This design was run with a modified .lib file in place of the original IHP SG13G2 PDK's. Gate delays, capacitances and power were changed (see the excerpt below), so these are not the results of the original IHP SG13G2. The PDK's .lef, .gds and wire RC files are unchanged.

File: config.mk
export PLATFORM = ihp-sg13g2
export DESIGN_NAME = seq_pattern_tx_flat
export DESIGN_NICKNAME = d
export VERILOG_FILES = /design/src/rtl/seq_pattern_tx_if.sv /design/src/rtl/seq_pattern_tx.sv /design/src/flat_wrapper.sv
export SDC_FILE = /design/constraint.sdc
export NUM_CORES = 1
export LEC_CHECK = 0
export BUFFER_PORTS_ARGS = -buffer_cell sg13g2_buf_1
export CORE_AREA = 20 20 83 86
export CTS_BUF_LIST = sg13g2_buf_2
export CTS_CLUSTER_DIAMETER = 40
export DETAILED_ROUTE_END_ITERATION = 8
export DIE_AREA = 0 0 103 106
export GPL_TIMING_DRIVEN = 1
export LIB_FILES = /design/modified/sg13g2_stdcell_typ_1p20V_25C.lib
export PLACE_DENSITY = 0.63
export SYNTH_ARGS = -nofsm -noshare
export SYNTH_HDL_FRONTEND = slang
export SYNTH_SLANG_ARGS = --single-unit
File: constraint.sdc
create_clock -name clk -period 1.9 [get_ports clk]
set_input_delay 0.38 -clock clk [delete_from_list [all_inputs] [get_ports clk]]
set_output_delay 0.38 -clock clk [all_outputs]
set_load 0.01 [all_outputs]
File: src/rtl/seq_pattern_tx_if.sv
// Handshake and serial-stream bundle between a pattern requester and seq_pattern_tx.
// The master side requests runs; the slave side (the transmitter) drives the stream.
interface seq_pattern_tx_if #(
    parameter int WIDTH = 5,
    parameter int CNT_W = 4
);
    logic             start;
    logic             abort;
    logic             use_def;
    logic [WIDTH-1:0] pattern_in;
    logic [CNT_W-1:0] repeat_n;
    logic             x;
    logic             valid;
    logic             busy;
    logic             done;

    modport master (
        output start, abort, use_def, pattern_in, repeat_n,
        input  x, valid, busy, done
    );

    modport slave (
        input  start, abort, use_def, pattern_in, repeat_n,
        output x, valid, busy, done
    );
endinterface

File: src/rtl/seq_pattern_tx.sv
// Serial pattern transmitter: latches a pattern and repeat count on start, then
// streams the pattern MSB-first, copies back-to-back, with a done pulse at the end.
module seq_pattern_tx #(
    parameter int               WIDTH   = 5,
    parameter int               CNT_W   = 4,
    parameter logic [WIDTH-1:0] DEF_PAT = WIDTH'(5'b10011)
) (
    input  logic                  clk,
    input  logic                  reset,
    seq_pattern_tx_if.slave       bus
);
    localparam int IDX_W = $clog2(WIDTH);

    typedef enum logic [0:0] {
        IDLE = 1'b0,
        SEND = 1'b1
    } state_t;

    state_t           state_q,   state_d;
    logic [WIDTH-1:0] pat_q,     pat_d;
    logic [CNT_W-1:0] reps_q,    reps_d;
    logic [IDX_W-1:0] bit_idx_q, bit_idx_d;
    logic             x_q,       x_d;
    logic             valid_q,   valid_d;
    logic             busy_q,    busy_d;
    logic             done_q,    done_d;

    logic [WIDTH-1:0] sel_pat_s;
    logic [IDX_W-1:0] next_idx_s;

    // State and output registers; reset clears the stream immediately.
    always_ff @(posedge clk or posedge reset) begin
        if (reset) begin
            state_q   <= IDLE;
            pat_q     <= '0;
            reps_q    <= '0;
            bit_idx_q <= '0;
            x_q       <= 1'b0;
            valid_q   <= 1'b0;
            busy_q    <= 1'b0;
            done_q    <= 1'b0;
        end else begin
            state_q   <= state_d;
            pat_q     <= pat_d;
            reps_q    <= reps_d;
            bit_idx_q <= bit_idx_d;
            x_q       <= x_d;
            valid_q   <= valid_d;
            busy_q    <= busy_d;
            done_q    <= done_d;
        end
    end

    assign sel_pat_s  = bus.use_def ? DEF_PAT : bus.pattern_in;
    assign next_idx_s = bit_idx_q - IDX_W'(1);

    // Next-state logic; bit_idx_q holds the index of the bit currently on x.
    always_comb begin
        state_d   = state_q;
        pat_d     = pat_q;
        reps_d    = reps_q;
        bit_idx_d = bit_idx_q;
        x_d       = x_q;
        valid_d   = valid_q;
        busy_d    = busy_q;
        done_d    = 1'b0;

        case (state_q)
            IDLE: begin
                if (bus.start && !bus.abort) begin
                    pat_d     = sel_pat_s;
                    reps_d    = (bus.repeat_n == CNT_W'(0)) ? CNT_W'(1) : bus.repeat_n;
                    bit_idx_d = IDX_W'(WIDTH - 1);
                    x_d       = sel_pat_s[WIDTH-1];
                    valid_d   = 1'b1;
                    busy_d    = 1'b1;
                    state_d   = SEND;
                end else begin
                    x_d     = 1'b0;
                    valid_d = 1'b0;
                    busy_d  = 1'b0;
                end
            end
            SEND: begin
                if (bus.abort) begin
                    x_d     = 1'b0;
                    valid_d = 1'b0;
                    busy_d  = 1'b0;
                    state_d = IDLE;
                end else if (bit_idx_q != IDX_W'(0)) begin
                    bit_idx_d = next_idx_s;
                    x_d       = pat_q[next_idx_s];
                end else if (reps_q > CNT_W'(1)) begin
                    // Wrap straight into the next copy so there is no idle bit between copies.
                    reps_d    = reps_q - CNT_W'(1);
                    bit_idx_d = IDX_W'(WIDTH - 1);
                    x_d       = pat_q[WIDTH-1];
                end else begin
                    x_d     = 1'b0;
                    valid_d = 1'b0;
                    busy_d  = 1'b0;
                    done_d  = 1'b1;
                    state_d = IDLE;
                end
            end
            default: begin
                x_d     = 1'b0;
                valid_d = 1'b0;
                busy_d  = 1'b0;
                state_d = IDLE;
            end
        endcase
    end

    assign bus.x     = x_q;
    assign bus.valid = valid_q;
    assign bus.busy  = busy_q;
    assign bus.done  = done_q;
endmodule

File: src/flat_wrapper.sv
// flat-port wrapper written by rule: the top's interface ports become plain ports
module seq_pattern_tx_flat 
#(
    parameter int               WIDTH   = 5,
    parameter int               CNT_W   = 4,
    parameter logic [WIDTH-1:0] DEF_PAT = WIDTH'(5'b10011)
)
  (clk, reset, bus_start, bus_abort, bus_use_def, bus_pattern_in, bus_repeat_n, bus_x, bus_valid, bus_busy, bus_done);
  seq_pattern_tx_if #(.WIDTH(WIDTH), .CNT_W(CNT_W)) bus_i ();
  input  logic clk;
  input  logic reset;
  input wire logic [$bits(bus_i.start)-1:0] bus_start;
  input wire logic [$bits(bus_i.abort)-1:0] bus_abort;
  input wire logic [$bits(bus_i.use_def)-1:0] bus_use_def;
  input wire logic [$bits(bus_i.pattern_in)-1:0] bus_pattern_in;
  input wire logic [$bits(bus_i.repeat_n)-1:0] bus_repeat_n;
  output wire logic [$bits(bus_i.x)-1:0] bus_x;
  output wire logic [$bits(bus_i.valid)-1:0] bus_valid;
  output wire logic [$bits(bus_i.busy)-1:0] bus_busy;
  output wire logic [$bits(bus_i.done)-1:0] bus_done;
  assign bus_i.start = bus_start;
  assign bus_i.abort = bus_abort;
  assign bus_i.use_def = bus_use_def;
  assign bus_i.pattern_in = bus_pattern_in;
  assign bus_i.repeat_n = bus_repeat_n;
  assign bus_x = bus_i.x;
  assign bus_valid = bus_i.valid;
  assign bus_busy = bus_i.busy;
  assign bus_done = bus_i.done;
  seq_pattern_tx #(.WIDTH(WIDTH), .CNT_W(CNT_W), .DEF_PAT(DEF_PAT)) u_core (.clk(clk), .reset(reset), .bus(bus_i));
endmodule
File: ihp-sg13g2_excerpts/config.mk
# Excerpt of ihp-sg13g2/config.mk
# The design's config.mk overrides what is set with ?=.
export DONT_USE_CELLS += \
sg13g2_lgcp_1 \
sg13g2_sighold \
sg13g2_slgcp_1 \
sg13g2_dfrbp_2
export MIN_ROUTING_LAYER    ?= Metal2
export MAX_ROUTING_LAYER    ?= Metal5
File: ihp-sg13g2_excerpts/tech.lef
# Excerpt of ihp-sg13g2/lef/sg13g2_tech.lef
LAYER Metal1
  TYPE ROUTING ;
  DIRECTION HORIZONTAL ;
  PITCH 0.42 ;
  WIDTH 0.16 ;
END Metal1
LAYER Metal2
  TYPE ROUTING ;
  DIRECTION VERTICAL ;
  PITCH 0.48 ;
  WIDTH 0.20 ;
END Metal2
LAYER Metal3
  TYPE ROUTING ;
  DIRECTION HORIZONTAL ;
  PITCH 0.42 ;
  WIDTH 0.20 ;
END Metal3
LAYER Metal4
  TYPE ROUTING ;
  DIRECTION VERTICAL ;
  PITCH 0.48 ;
  WIDTH 0.20 ;
END Metal4
LAYER Metal5
  TYPE ROUTING ;
  DIRECTION HORIZONTAL ;
  PITCH 0.42 ;
  WIDTH 0.20 ;
END Metal5
# Excerpt of ihp-sg13g2/lef/sg13g2_stdcell.lef
SITE CoreSite
  CLASS CORE ;
  SIZE 0.48 BY 3.78 ;
END CoreSite
File: ihp-sg13g2_excerpts/setRC.tcl
# Excerpt of ihp-sg13g2/setRC.tcl
# kohm/um and pF/um, for estimates until the routed wires are extracted.
set_layer_rc -layer Metal2 -resistance 2.53519E-03 -capacitance 1.69121E-04
set_layer_rc -layer Metal3 -resistance 1.54329E-03 -capacitance 1.82832E-04
set_layer_rc -layer Metal4 -resistance 6.31424E-04 -capacitance 1.66454E-04
set_layer_rc -layer Metal5 -resistance 6.84051E-04 -capacitance 8.57431E-05
set_wire_rc -signal -resistance 2.07259E-03 -capacitance 1.73072E-04
set_wire_rc -clock -resistance 2.48603E-03 -capacitance 1.44812E-04
File: ihp-sg13g2_excerpts/modified/cells.lib
/* modified .lib: these are not the original PDK's values */
/* An excerpt, not the whole library; the values are the modified ones that the flow read. It holds,
   for a selection of cell families, the type with the most total area after synthesis of the first
   run. Some cells of the worst setup path after synthesis of the first run are included. Some of
   that path's arcs have their delay table, with only the index points near the path's slews and
   loads. Of an arc's conditions, only those that set its delay on the path are kept. The other
   tables are samples, cut to their first index points. Other cells, attributes and tables are
   omitted. */
/* /design/modified/sg13g2_stdcell_typ_1p20V_25C.lib (modified) */
library (sg13g2_stdcell_typ_1p20V_25C) {
  delay_model : table_lookup;
  capacitive_load_unit (1,pf);
  leakage_power_unit : "1pW";
  time_unit : "1ns";
  voltage_unit : "1V";
  input_threshold_pct_fall : 50;
  input_threshold_pct_rise : 50;
  nom_voltage : 1.2;
  output_threshold_pct_fall : 50;
  output_threshold_pct_rise : 50;
  slew_lower_threshold_pct_fall : 20;
  slew_lower_threshold_pct_rise : 20;
  slew_upper_threshold_pct_fall : 80;
  slew_upper_threshold_pct_rise : 80;
  power_lut_template (POWER_7x7ds1) {
    variable_1 : input_transition_time;
    variable_2 : total_output_net_capacitance;
  }
  lu_table_template (TIMING_DELAY_7x7ds1) {
    variable_1 : input_net_transition;
    variable_2 : total_output_net_capacitance;
  }
  power_lut_template (passive_POWER_7x1ds1) {
    variable_1 : input_transition_time;
  }
  cell (sg13g2_a21o_1) {
    area : 12.7008;
    cell_leakage_power : 207.368;
    pin (X) {
      direction : "output";
      function : "((A1*A2)+B1)";
      max_capacitance : 0.3;
      timing () {
        related_pin : "A1";
        timing_sense : positive_unate;
        timing_type : combinational;
        cell_rise (TIMING_DELAY_7x7ds1) {
          index_1 ("0.0186, 0.0966, 0.174");
          index_2 ("0.001, 0.0234, 0.039");
          values ( \
            "0.0613842, 0.11511, 0.148559", \
            "0.0886487, 0.142469, 0.175903", \
            "0.107971, 0.162645, 0.196104" \
          );
        }
      }
    }
    pin (A1) {
      direction : "input";
      capacitance : 0.002473;
    }
    pin (A2) {
      direction : "input";
      capacitance : 0.00255468;
    }
    pin (B1) {
      direction : "input";
      capacitance : 0.00239478;
    }
  }
  cell (sg13g2_and2_1) {
    area : 9.072;
    pin (X) {
      direction : "output";
      function : "(A*B)";
      max_capacitance : 0.3;
      timing () {
        related_pin : "B";
        timing_sense : positive_unate;
        timing_type : combinational;
        cell_rise (TIMING_DELAY_7x7ds1) {
          index_1 ("0.0186, 0.0966");
          index_2 ("0.001, 0.0234, 0.039");
          values ( \
            "0.0687385, 0.135516, 0.177798", \
            "0.0987285, 0.166272, 0.208608" \
          );
        }
      }
    }
    pin (A) {
      direction : "input";
      capacitance : 0.00264426;
    }
    pin (B) {
      direction : "input";
      capacitance : 0.00263756;
    }
  }
  cell (sg13g2_and3_1) {
    area : 12.7008;
    cell_leakage_power : 168.661;
    pin (X) {
      direction : "output";
      function : "(A*B*C)";
      max_capacitance : 0.3;
    }
    pin (A) {
      direction : "input";
      capacitance : 0.00263715;
    }
    pin (B) {
      direction : "input";
      capacitance : 0.00261499;
    }
    pin (C) {
      direction : "input";
      capacitance : 0.00262338;
    }
  }
  cell (sg13g2_buf_16) {
    area : 45.36;
    cell_leakage_power : 1011.33;
    pin (X) {
      direction : "output";
      function : "A";
      max_capacitance : 4.8;
    }
    pin (A) {
      direction : "input";
      capacitance : 0.0132989;
    }
  }
  cell (sg13g2_buf_4) {
    area : 14.5152;
    pin (X) {
      direction : "output";
      function : "A";
      max_capacitance : 1.2;
      timing () {
        related_pin : "A";
        timing_sense : positive_unate;
        timing_type : combinational;
        cell_rise (TIMING_DELAY_7x7ds1) {
          index_1 ("0.0186, 0.0966");
          index_2 ("0.001, 0.0936");
          values ( \
            "0.0510211, 0.10546", \
            "0.0810446, 0.136335" \
          );
        }
      }
    }
    pin (A) {
      direction : "input";
      capacitance : 0.00288768;
    }
  }
  cell (sg13g2_dfrbpq_1) {
    area : 48.9888;
    cell_leakage_power : 515.621;
    pin (Q) {
      direction : "output";
      function : "IQ";
      max_capacitance : 0.3;
      timing () {
        related_pin : "CLK";
        timing_sense : non_unate;
        timing_type : rising_edge;
        cell_rise (TIMING_DELAY_7x7ds1) {
          index_1 ("0.0186, 0.0966, 0.174");
          index_2 ("0.001, 0.0234");
          values ( \
            "0.121923, 0.172814", \
            "0.151229, 0.202568", \
            "0.171251, 0.222495" \
          );
        }
      }
    }
    pin (CLK) {
      direction : "input";
      capacitance : 0.00307434;
      internal_power () {
        rise_power (passive_POWER_7x1ds1) {
          index_1 ("0.0186, 0.0966");
          values ( \
            "0.0102735, 0.00991427" \
          );
        }
      }
    }
    pin (D) {
      direction : "input";
      capacitance : 0.00157578;
    }
    pin (RESET_B) {
      direction : "input";
      capacitance : 0.00564619;
    }
    ff (IQ,IQN) {
      clear : "RESET_B'";
      clocked_on : "CLK";
      next_state : "D";
    }
  }
  cell (sg13g2_inv_1) {
    area : 5.4432;
    cell_leakage_power : 49.7725;
    pin (Y) {
      direction : "output";
      function : "!(A)";
      max_capacitance : 0.3;
      timing () {
        related_pin : "A";
        timing_sense : negative_unate;
        timing_type : combinational;
        cell_rise (TIMING_DELAY_7x7ds1) {
          index_1 ("0.0186, 0.0966");
          index_2 ("0.001, 0.0234");
          values ( \
            "0.0137783, 0.0568809", \
            "0.0266884, 0.0853439" \
          );
        }
      }
    }
    pin (A) {
      direction : "input";
      capacitance : 0.00220794;
    }
  }
  cell (sg13g2_mux2_1) {
    area : 18.144;
    cell_leakage_power : 238.949;
    pin (X) {
      direction : "output";
      function : "(!S*A0)+(S*A1)";
      max_capacitance : 0.3;
      timing () {
        related_pin : "S";
        timing_sense : negative_unate;
        timing_type : combinational;
        when : "(A0 * !A1)";
        cell_fall (TIMING_DELAY_7x7ds1) {
          index_1 ("0.0186, 0.0966");
          index_2 ("0.001, 0.0234, 0.039");
          values ( \
            "0.101183, 0.149419, 0.175792", \
            "0.125554, 0.173738, 0.2002" \
          );
        }
      }
    }
    pin (A0) {
      direction : "input";
      capacitance : 0.00230786;
    }
    pin (A1) {
      direction : "input";
      capacitance : 0.00239423;
    }
    pin (S) {
      direction : "input";
      capacitance : 0.00419176;
    }
  }
  cell (sg13g2_nand2_1) {
    area : 7.2576;
    cell_leakage_power : 64.9965;
    pin (Y) {
      direction : "output";
      function : "!(A*B)";
      max_capacitance : 0.3;
      timing () {
        related_pin : "A";
        timing_sense : negative_unate;
        timing_type : combinational;
        cell_rise (TIMING_DELAY_7x7ds1) {
          index_1 ("0.0186, 0.0966, 0.174");
          index_2 ("0.001, 0.0234, 0.039");
          values ( \
            "0.0172657, 0.0660138, 0.098873", \
            "0.0332163, 0.0984299, 0.132461", \
            "0.0411763, 0.124114, 0.16221" \
          );
        }
      }
    }
    pin (A) {
      direction : "input";
      capacitance : 0.00216445;
    }
    pin (B) {
      direction : "input";
      capacitance : 0.00223359;
    }
  }
  cell (sg13g2_nor2b_1) {
    area : 9.072;
    pin (Y) {
      direction : "output";
      function : "!(A+!B_N)";
      max_capacitance : 0.3;
      timing () {
        related_pin : "B_N";
        timing_sense : positive_unate;
        timing_type : combinational;
        cell_rise (TIMING_DELAY_7x7ds1) {
          index_1 ("0.0186, 0.0966");
          index_2 ("0.001, 0.0234");
          values ( \
            "0.0589503, 0.166623", \
            "0.0864518, 0.194328" \
          );
        }
      }
    }
    pin (A) {
      direction : "input";
      capacitance : 0.00222184;
    }
    pin (B_N) {
      direction : "input";
      capacitance : 0.00172211;
    }
  }
  cell (sg13g2_nor3_1) {
    area : 9.072;
    cell_leakage_power : 85.5757;
    pin (Y) {
      direction : "output";
      function : "!(A+B+C)";
      max_capacitance : 0.3;
      internal_power () {
        related_pin : "C";
        rise_power (POWER_7x7ds1) {
          index_1 ("0.0186, 0.0966, 0.174");
          index_2 ("0.001, 0.0234");
          values ( \
            "0.00193625, 0.00214924", \
            "0.00184826, 0.0020094", \
            "0.00192503, 0.00197306" \
          );
        }
      }
    }
    pin (A) {
      direction : "input";
      capacitance : 0.00228834;
    }
    pin (B) {
      direction : "input";
      capacitance : 0.00229692;
    }
    pin (C) {
      direction : "input";
      capacitance : 0.00220306;
    }
  }
  cell (sg13g2_o21ai_1) {
    area : 9.072;
    cell_leakage_power : 87.3816;
    pin (Y) {
      direction : "output";
      function : "!((A1+A2)*B1)";
      max_capacitance : 0.3;
      timing () {
        related_pin : "A1";
        timing_sense : negative_unate;
        timing_type : combinational;
        cell_rise (TIMING_DELAY_7x7ds1) {
          index_1 ("0.0186, 0.0966, 0.174");
          index_2 ("0.001, 0.0234, 0.039");
          values ( \
            "0.0487943, 0.163248, 0.241618", \
            "0.0696043, 0.186903, 0.265481", \
            "0.0831353, 0.207148, 0.286013" \
          );
        }
      }
      internal_power () {
        related_pin : "B1";
        rise_power (POWER_7x7ds1) {
          index_1 ("0.0186, 0.0966, 0.174");
          index_2 ("0.001, 0.0234");
          values ( \
            "0.00119104, 0.00155222", \
            "0.00108318, 0.00138622", \
            "0.00118746, 0.00128449" \
          );
        }
      }
    }
    pin (A1) {
      direction : "input";
      capacitance : 0.00374242;
    }
    pin (A2) {
      direction : "input";
      capacitance : 0.00370807;
    }
    pin (B1) {
      direction : "input";
      capacitance : 0.00356269;
    }
  }
  cell (sg13g2_or2_1) {
    area : 9.072;
    cell_leakage_power : 89.6181;
    pin (X) {
      direction : "output";
      function : "(A+B)";
      max_capacitance : 0.3;
      timing () {
        related_pin : "A";
        timing_sense : positive_unate;
        timing_type : combinational;
        cell_rise (TIMING_DELAY_7x7ds1) {
          index_1 ("0.0186, 0.0966");
          index_2 ("0.001, 0.0234");
          values ( \
            "0.054112, 0.117447", \
            "0.0897892, 0.153627" \
          );
        }
      }
    }
    pin (A) {
      direction : "input";
      capacitance : 0.00229594;
    }
    pin (B) {
      direction : "input";
      capacitance : 0.00213632;
    }
  }
}
# results with the modified .lib
---- After elaboration in Yosys (flattened, before gate mapping) ----
Index checks and enable logic that the tools add are counted.
storage, ports and cells
  register bits ........................... 16
  input port bits ......................... 14
  output and inout bits ................... 4
  logic and storage cells ................. 59
operators by class
  add/subtract/negate cells ............... 2
  $lt $le $gt $ge ......................... 2
  equality and inequality tests ........... 7
  muxes and demuxes ....................... 32
  bitwise gates (word level) .............. 1
  reduce and logical (&&, ||, !) cells .... 8
operators with widths
  kind                                                                     count
  4-bit two-way mux                                                        5
  1-bit two-way mux                                                        16
  3-bit two-way mux                                                        4
  3-bit inequality test, second input constant                             3
  4-bit one-hot mux with 2 select lines                                    1
  2-bit inequality test, second input constant                             3
  1-bit one-hot mux with 2 select lines                                    3
  3-bit one-hot mux with 2 select lines                                    1
  5-bit two-way mux                                                        1
  4-bit by 1-bit > comparator with 1-bit output, second input constant     1
  4-bit zero test                                                          1
  3-bit by 4-bit < comparator with 1-bit output, second input constant     1
  2-bit AND reduction                                                      2
  4-bit AND reduction                                                      1
  4-bit by 1-bit subtractor with 4-bit output, second input constant       1
  1-bit binary-select mux with 3-bit select                                1
  3-bit AND reduction                                                      1
  3-bit nonzero test                                                       1
  3-bit by 1-bit subtractor with 3-bit output, second input constant       1
  2-bit by 1-bit inequality test with 1-bit output, second input constant  1
  1-bit logical AND                                                        1
  1-bit zero test                                                          1
  1-bit NOT                                                                1

---- Depth between registers and ports, before layout ----
Gate-level depths: netlist of the first run.
  depth after elaboration ................. 6
  gate-level depth with buffers ........... 6
  gate-level depth less buffers ........... 4

---- Worst setup path after synthesis of the first run ----
Ideal clock, no wire load.
  kind .................................... input port to flip-flop
  start ................................... in bus_start
  end ..................................... reg u_core.pat_q[2]
  library setup time ...................... 0.093 ns
  arrival time ............................ 0.744 ns
  data required time ...................... 1.807 ns
  slack ................................... 1.064 ns
  stages .................................. 4
  buffers on the path ..................... 1
  cell sequence ........................... nor2b_1 > and2_1 > buf_4 > mux2_1
between the ends
  word-level cells in the longest chain between the ends .. 2
ends and longest elaborated chain
  item                           line                  RTL
  start: declaration             flat_wrapper.sv:12    input wire logic [$bits(bus_i.start)-1:0] bus_start;
  1-bit logical AND              seq_pattern_tx.sv:70  if (bus.start && !bus.abort) begin
  2-bit AND reduction (no line)  n/a
  end signal: assignment         seq_pattern_tx.sv:44  pat_q <= pat_d;
  end: declaration               seq_pattern_tx.sv:20  logic [WIDTH-1:0] pat_q, pat_d;
Every way passes these cells.
A chain may end at the register's enable or synchronous reset.

---- Final worst setup path of the first run ----
  start ................................... in bus_start
  end ..................................... reg u_core.pat_q[3]
The elaborated chain is that of the path after synthesis.

---- Use of the excerpt's cells after synthesis of the first run ----
cells by type
  cell              count  area of all instances (µm²)
  dfrbpq_1          16     783.8
  o21ai_1           21     190.5
  nor3_1            8      72.6
  buf_16            1      45.4
  inv_1             8      43.5
  a21o_1            3      38.1
  mux2_1            2      36.3
  nand2_1           5      36.3
  nor2b_1           4      36.3
  or2_1             3      27.2
  buf_4             1      14.5
  and3_1            1      12.7
  and2_1            1      9.1
  other types (12)  21     217.6
  total             95     1,563.9

---- Cell delays on the worst setup path before layout of the first run ----
Ideal clock, no wire load.
launch
  kind .................................... input port to flip-flop
  input arrival ........................... 0.3800 ns
arcs
  cell     timing arc  edge in and out  input slew (ns)  output load (pF)  arc delay (ns)  arrival at the output (ns)
  nor2b_1  B_N -> Y    rise -> rise     0.0000           0.0066            0.0793          0.4593
  and2_1   B -> X      rise -> rise     0.0596           0.0053            0.0974          0.5568
  buf_4    A -> X      rise -> rise     0.0358           0.0360            0.0783          0.6350
  mux2_1   S -> X      rise -> fall     0.0380           0.0016            0.1085          0.7436
at the end point
  arrival time ............................ 0.7436 ns
  data required time ...................... 1.8074 ns
  slack ................................... 1.0638 ns

# results with the modified .lib
==> run_results.csv, run 1 <==
group,metric,value,unit
job,cap_violations,0,
die,initial_core_util,41.4,%
die,die_w,103,um
power,p_per_area,563,nW/um2
yosys,synthesis.nets,109,
yosys,syn_area_per_cell,16.5,um2
sta,finalCriticalPeriod,919,ps
placed_design,dpl.cell_count,113,
cts,htree_levels,2,
routing,first_pass_iters,4,
yosys,syn_area,1560,um2
routing,drt-metal2-wl,1.30,mm
routing,drtIter0Drc,54,
global_routing,grt_pass1_vias,782,
placed_design,port_buffers,17,
worst_setup_path,startpoint_type,"input port",
finish,fin_cells,118,
global_routing,track_usage,3.84,%
cts,cts.repair.resized,0,
die,tap_cells,0,
yosys,synth_cell_type_count,25,
die,core_area,3770,um2
cts,worstSkewPairLatency,130,ps
finish,final_nets,134,
power,ir_drop,0.00300,V
sta,post-route-period-util,48.3,%
global_routing,grt_pass1_wl,4.46,mm
routing,metal4WireLength,43,um
finish,layout-drive-gt1-share,6.78,%
cts,clkTransAtPathRegs,40,ps
sta,hold_viol_final,0,
die,ioPinCount,18,
placed_design,place.gp.congestion,0.509,
worst_setup_path,crit_fanout,7,
global_routing,overflow,0,
outcome,status,"complete, no violations",
sta,tightest_slew,173,ps
die,dieArea,10900,um2
global_routing,grt_antenna_before_repair,0,
sta,fmax,1.09,GHz
sta,relSlewSlack,93.1,%
cts,cts_setup_buffers,0,
power,leakagePower,136,nW
sta,final_max_slew_viol_count,0,
die,die_h,106,um
sta,rsz0062_at_grt,"no",
cts,cts_buffers,5,
finish,stdcell_area,1690,um2
routing,viasPerCell,6.10,
power,power,0.953,mW
routing,vias,720,
yosys,synthCells,95,
sta,drv_fanout,0,
routing,dr_wl_metal3,1.32,mm
cts,root_buffer,"buf_2",
placed_design,place_worst_setup_slack,846,ps
cts,hold_buffers,0,
sta,finClkSkew,7.60,ps
min_path,hold_path.class,"register to register",
die,rows,16,
sta,layout_setup_ws,981,ps
routing,drtAntennaViolNets,0,
worst_setup_path,worstPathRequired,1940,ps
cts,clock_sinks,16,
routing,drt_wl_total,2.67,mm
yosys,seq_area_frac_synth,50.1,%
finish,n_antenna_cell,0,
routing,drc,0,
cts,clockBufferDepth,2,
sta,finalSetupTns,0,ps
finish,areaGrowthSynthToFinish,8.24,%
sta,setup_violations,0,
yosys,ys.flop_type,"dfrbpq_1",
placed_design,post_dp_cell_area,1650,um2
placed_design,dpl.hpwl,2.09,mm
worst_setup_path,crit_type,"input port to register",
yosys,yosys_warnings,1,
cts,tritoncts,"built",
worst_setup_path,arrival,960,ps
worst_setup_path,cp-end-kind,"register",
global_routing,grt_max_degree,9,
yosys,synth_seq_cells,16,
routing,wire_per_inst,22.6,um
==> metal layers <==
metal / share of wire, % / GRT usage [%]
Metal2: 49 / 9.38
Metal3: 49 / 6.42
Metal4: 1.6 / 0
Metal5: 0 / 0
==> layout by cell type, fill, tap and decap left out <==
| cell type | instances |
|---|---|
| buf_1 | 22 |
| o21ai_1 | 21 |
| dfrbpq_1 | 16 |
| inv_1 | 8 |
| nor3_1 | 8 |
| nor2_1 | 5 |
| nand2_1 | 5 |
| buf_2 | 5 |
| nor2b_1 | 4 |
| or2_1 | 3 |
| a21oi_1 | 3 |
| a22oi_1 | 3 |
| a21o_1 | 3 |
| mux2_1 | 2 |
| nand3_1 | 2 |
| and2_1 | 1 |
| nor3_2 | 1 |
| a21oi_2 | 1 |
| or3_1 | 1 |
| nand2b_1 | 1 |
| mux2_2 | 1 |
| and3_1 | 1 |
| a221oi_1 | 1 |
==> area by class of cell <==
type | count | area, um2
multi-input combinational | 67 | 660
fill | 252 | 2080
sequential | 16 | 784
clock buffer | 5 | 45.4
inverter | 8 | 43.5
timing repair buffer | 22 | 160
==> state kept, by name, indices dropped and copies added (netlist names) <==
signal	count
u_core.bit_idx_q	3
u_core.reps_q	4
u_core.bus.done	1
u_core.bus.x	1
u_core.pat_q	5
u_core.bus.valid	1
u_core.state_q	1
==> metrics by stage <==
step           utilization [%]  hold slack [ps]
6_report                  44.9              227
2_1_floorplan                -              203
3_5_place_dp              43.7              219
5_1_grt                   44.9              242
4_1_cts                   44.9              228
3_3_place_gp              43.7              220
==> synth_stat cells, types with 2 or more instances <==
library cell,instances,area share [%]
or2_1,3,1.7
a21oi_1,3,1.7
nor2b_1,4,2.3
dfrbpq_1,16,50
a22oi_1,3,2.1
o21ai_1,21,12
nor2_1,5,2.3
a21o_1,3,2.4
nand3_1,2,1.2
nor3_1,8,4.6
nand2_1,5,2.3
inv_1,8,2.8
mux2_1,2,2.3
==> worst max-delay path, stage by stage <==
cell	delay (ps)
buf_1	60
nor2b_1	110
and2_1	170
buf_1	110
mux2_1	120
==> path summary, 6_finish.rpt <==
kind | start | end | slack [ps] | cells past startpoint
setup reg to reg | u_core.bit_idx_q[0]$_DFFE_PP0P_ | u_core.reps_q[2]$_DFFE_PP0P_ | 1130 | 4
hold reg to reg | u_core.pat_q[0]$_DFFE_PP0P_ | u_core.pat_q[0]$_DFFE_PP0P_ | 230 | 2
max in group asynchronous | reset | u_core.reps_q[2]$_DFFE_PP0P_ | 1260 | 3
hold / removal | u_core.pat_q[0]$_DFFE_PP0P_ | u_core.pat_q[0]$_DFFE_PP0P_ | 230 | 2
setup / recovery | bus_start | u_core.pat_q[3]$_DFFE_PP0P_ | 980 | 5
min in group asynchronous | reset | u_core.bus.x$_DFF_PP0_ | 440 | 2
==> kinds of logic after synthesis <==
| family | after synthesis | synth area share, % |
|---|---|---|
| buffers and inverters | 12 | 7.66 |
| AO/OA/AOI/OAI | 32 | 20.3 |
| AND/OR/NAND/NOR | 32 | 18.3 |
| multiplexers | 3 | 3.60 |
| flip-flops | 16 | 50.1 |
==> where the power goes <==
group	internal, mW	switching [mW]
Combinational	0.0729	0.130
Clock	0.0445	0.0767
Sequential	0.559	0.0708
Total	0.676	0.277
No activity file was read; power rests on OpenSTA's default activity.
==> inputs of run 2 (changes only) <==
==> constraint.sdc (replaced) <==
create_clock -name clk -period 0.9 [get_ports clk]
set_input_delay 0.18 -clock clk [delete_from_list [all_inputs] [get_ports clk]]
set_output_delay 0.18 -clock clk [all_outputs]
set_load 0.01 [all_outputs]
# results with the modified .lib
==> run 2 against run 1 <==
  * First-iteration DRC count fell by 26%
  * Hold slack got worse by 47 ps
  * Global-route usage fell by 0.13 points
  * Die area stayed put
  * Routed wire length shrank 4.4%
  * Sequential cell count unchanged
  * Clock skew shrank 4.6 ps
  * Largest cell class unchanged
  * Critical path depth shrank 1
  * Setup slack lost 800 ps
  * Register-to-register slack worse by 950 ps
  * Power rose by 110%
  * Cell area up 0.86%
==> run_results.csv, run 2 (same netlist as run 1, synthesis figures left out) <==
group,metric,value,unit
outcome,status,"complete, no violations",
sta,finalSetupTns,0,ps
sta,final_max_slew_viol_count,0,
sta,finClkSkew,3.00,ps
placed_design,place.gp.congestion,0.511,
power,p_switching,0.563,mW
min_path,hold_path.class,"input port to register",
min_path,min_from,"bus_repeat_n[3]",
placed_design,place_worst_setup_slack,145,ps
cts,cts.repair.resized,0,
routing,drtIter0Drc,40,
worst_setup_path,crit_fanout,8,
routing,drc,0,
global_routing,grt_pass1_vias,742,
die,core_area,3770,um2
min_path,hold_path_end,"u_core.reps_q[3]$_DFFE_PP0P_",
sta,relSlewSlack,92.0,%
routing,drt_wl_total,2.55,mm
worst_setup_path,critPathMaxStageDelay,180,ps
cts,htree_levels,2,
die,initial_core_util,41.4,%
routing,dr_wl_metal3,1.20,mm
finish,top_regs,"u_core.pat_q x5, u_core.reps_q x4, u_core.bit_idx_q x3",
cts,cts_setup_buffers,0,
cts,root_buffer,"buf_2",
sta,setup_violations,0,
routing,highest_layer,"Metal4",
power,power_frac_clock,12.2,%
sta,hold_viol_final,0,
finish,mostFrequentLayoutCell,"buf_1",
finish,post-route-util,45.2,%
power,combPwrFrac,21.5,%
global_routing,grt_antenna_before_repair,0,
worst_setup_path,reg2reg_from,"u_core.bit_idx_q[0]$_DFFE_PP0P_",
cts,worstSkewPairLatency,120,ps
power,leakagePower,134,nW
global_routing,overflow,0,
finish,layout-drive-gt1-share,6.67,%
worst_setup_path,worstPathRequired,920,ps
worst_setup_path,slowest_stage,"dfrbpq_1",
routing,wire_per_inst,21.2,um
worst_setup_path,arrival,750,ps
die,tap_cells,0,
global_routing,grt_max_degree,9,
sta,fmax,1.39,GHz
cts,cts_buffers,5,
finish,n_antenna_cell,0,
worst_setup_path,startpoint_type,"register",
worst_setup_path,crit_start,"u_core.bit_idx_q[0]$_DFFE_PP0P_",
power,sequentialPowerShare,66.3,%
worst_setup_path,timing.rr.end,"u_core.reps_q[2]$_DFFE_PP0P_",
job,cap_violations,0,
cts,clkTransAtPathRegs,40,ps
worst_setup_path,worstPathCellList,"nor3_2 -> a21oi_2 -> or2_1 -> o21ai_1",
die,die_w,103,um
sta,layout_setup_ws,178,ps
finish,regMostFlops,"u_core.pat_q",
cts,tritoncts,"built",
finish,areaGrowthSynthToFinish,9.16,%
power,swShare,28.2,%
power,internal_power,1.44,mW
placed_design,post_dp_cell_area,1660,um2
routing,metal4WireLength,44,um
die,ioPinCount,18,
die,rows,16,
worst_setup_path,worstRegToRegCells,4,
routing,first_pass_iters,4,
global_routing,grt_pass1_wl,4.26,mm
sta,drv_fanout,0,
worst_setup_path,crit_type,"register to register",
power,ir_drop,0.00694,V
routing,vias,697,
sta,rsz0062_at_grt,"no",
cts,hold_buffers,0,
sta,post-route-period-util,80.2,%
sta,tightest_slew,201,ps
finish,final_nets,136,
sta,finalCriticalPeriod,722,ps
power,p_per_area,1170,nW/um2
routing,drt-metal2-wl,1.31,mm
finish,layout_common_cells,"24 x buf_1, 21 x o21ai_1, 16 x dfrbpq_1",
cts,clock_sinks,16,
power,power,2.00,mW
finish,stdcell_area,1710,um2
placed_design,dpl.hpwl,2.04,mm
cts,clockBufferDepth,2,
finish,n_fill_cell,256,
worst_setup_path,rrSetupSlack,180,ps
global_routing,track_usage,3.72,%
finish,largest_reg_flops,5,
routing,viasPerCell,5.81,
worst_setup_path,cp-end-kind,"register",
die,die_h,106,um
min_path,hold_depth,3,
placed_design,port_buffers,17,
routing,drtAntennaViolNets,0,
die,dieArea,10900,um2
-- run 2: cell types whose count changed in the layout (fill, tap and decap cells not counted), sizes merged --
cell  delta
buf      +2
-- run 2: worst max path at each step --
stage / cells after the start / to
finish: 4 / u_core.reps_q[2]$_DFFE_PP0P_
global route: 4 / u_core.reps_q[2]$_DFFE_PP0P_
CTS: 4 / u_core.reps_q[2]$_DFFE_PP0P_
detailed placement: 5 / u_core.pat_q[2]$_DFFE_PP0P_
global placement: 5 / u_core.pat_q[3]$_DFFE_PP0P_
floorplan: 5 / u_core.reps_q[1]$_DFFE_PP0P_
-- run 2: layer usage --
metal	up-vias	global-route usage (%)
Metal5	-	0
Metal4	0	0
Metal3	6	5.79
Metal2	298	9.66
Metal1	393	-
-- run 2: cell type report --
type                            count  area (um2)  area share [%]
Timing Repair Buffer               24         174            10.2
Clock buffer                        5        45.4            2.66
Multi-Input combinational cell     67         660            38.7
Inverter                            8        43.5            2.55
Sequential cell                    16         784            45.9
-- run 2: power by group through the flow --
| stage | Sequential (mW) | Clock [mW] | Combinational [mW] |
|---|---|---|---|
| floorplan | 1.28 | 0 | 0.397 |
| global route | 1.36 | 0.271 | 0.501 |
| detailed placement | 1.33 | 0 | 0.429 |
| CTS | 1.33 | 0.254 | 0.431 |
| finish | 1.32 | 0.244 | 0.430 |
| global placement | 1.33 | 0 | 0.426 |
-- run 2: critical path: cells and delay by family, from the launching register on --
kind             cells  cell delay (ps)
flip-flops           1              180
AND/OR/NAND/NOR      2              260
AO/OA/AOI/OAI        2              180
-- run 2: metrics by stage --
step,hold slack [ps],cells
after floorplan,203,95
final,181,120
after global placement,221,115
after detailed placement,217,115
after global routing,189,120
after CTS,177,120
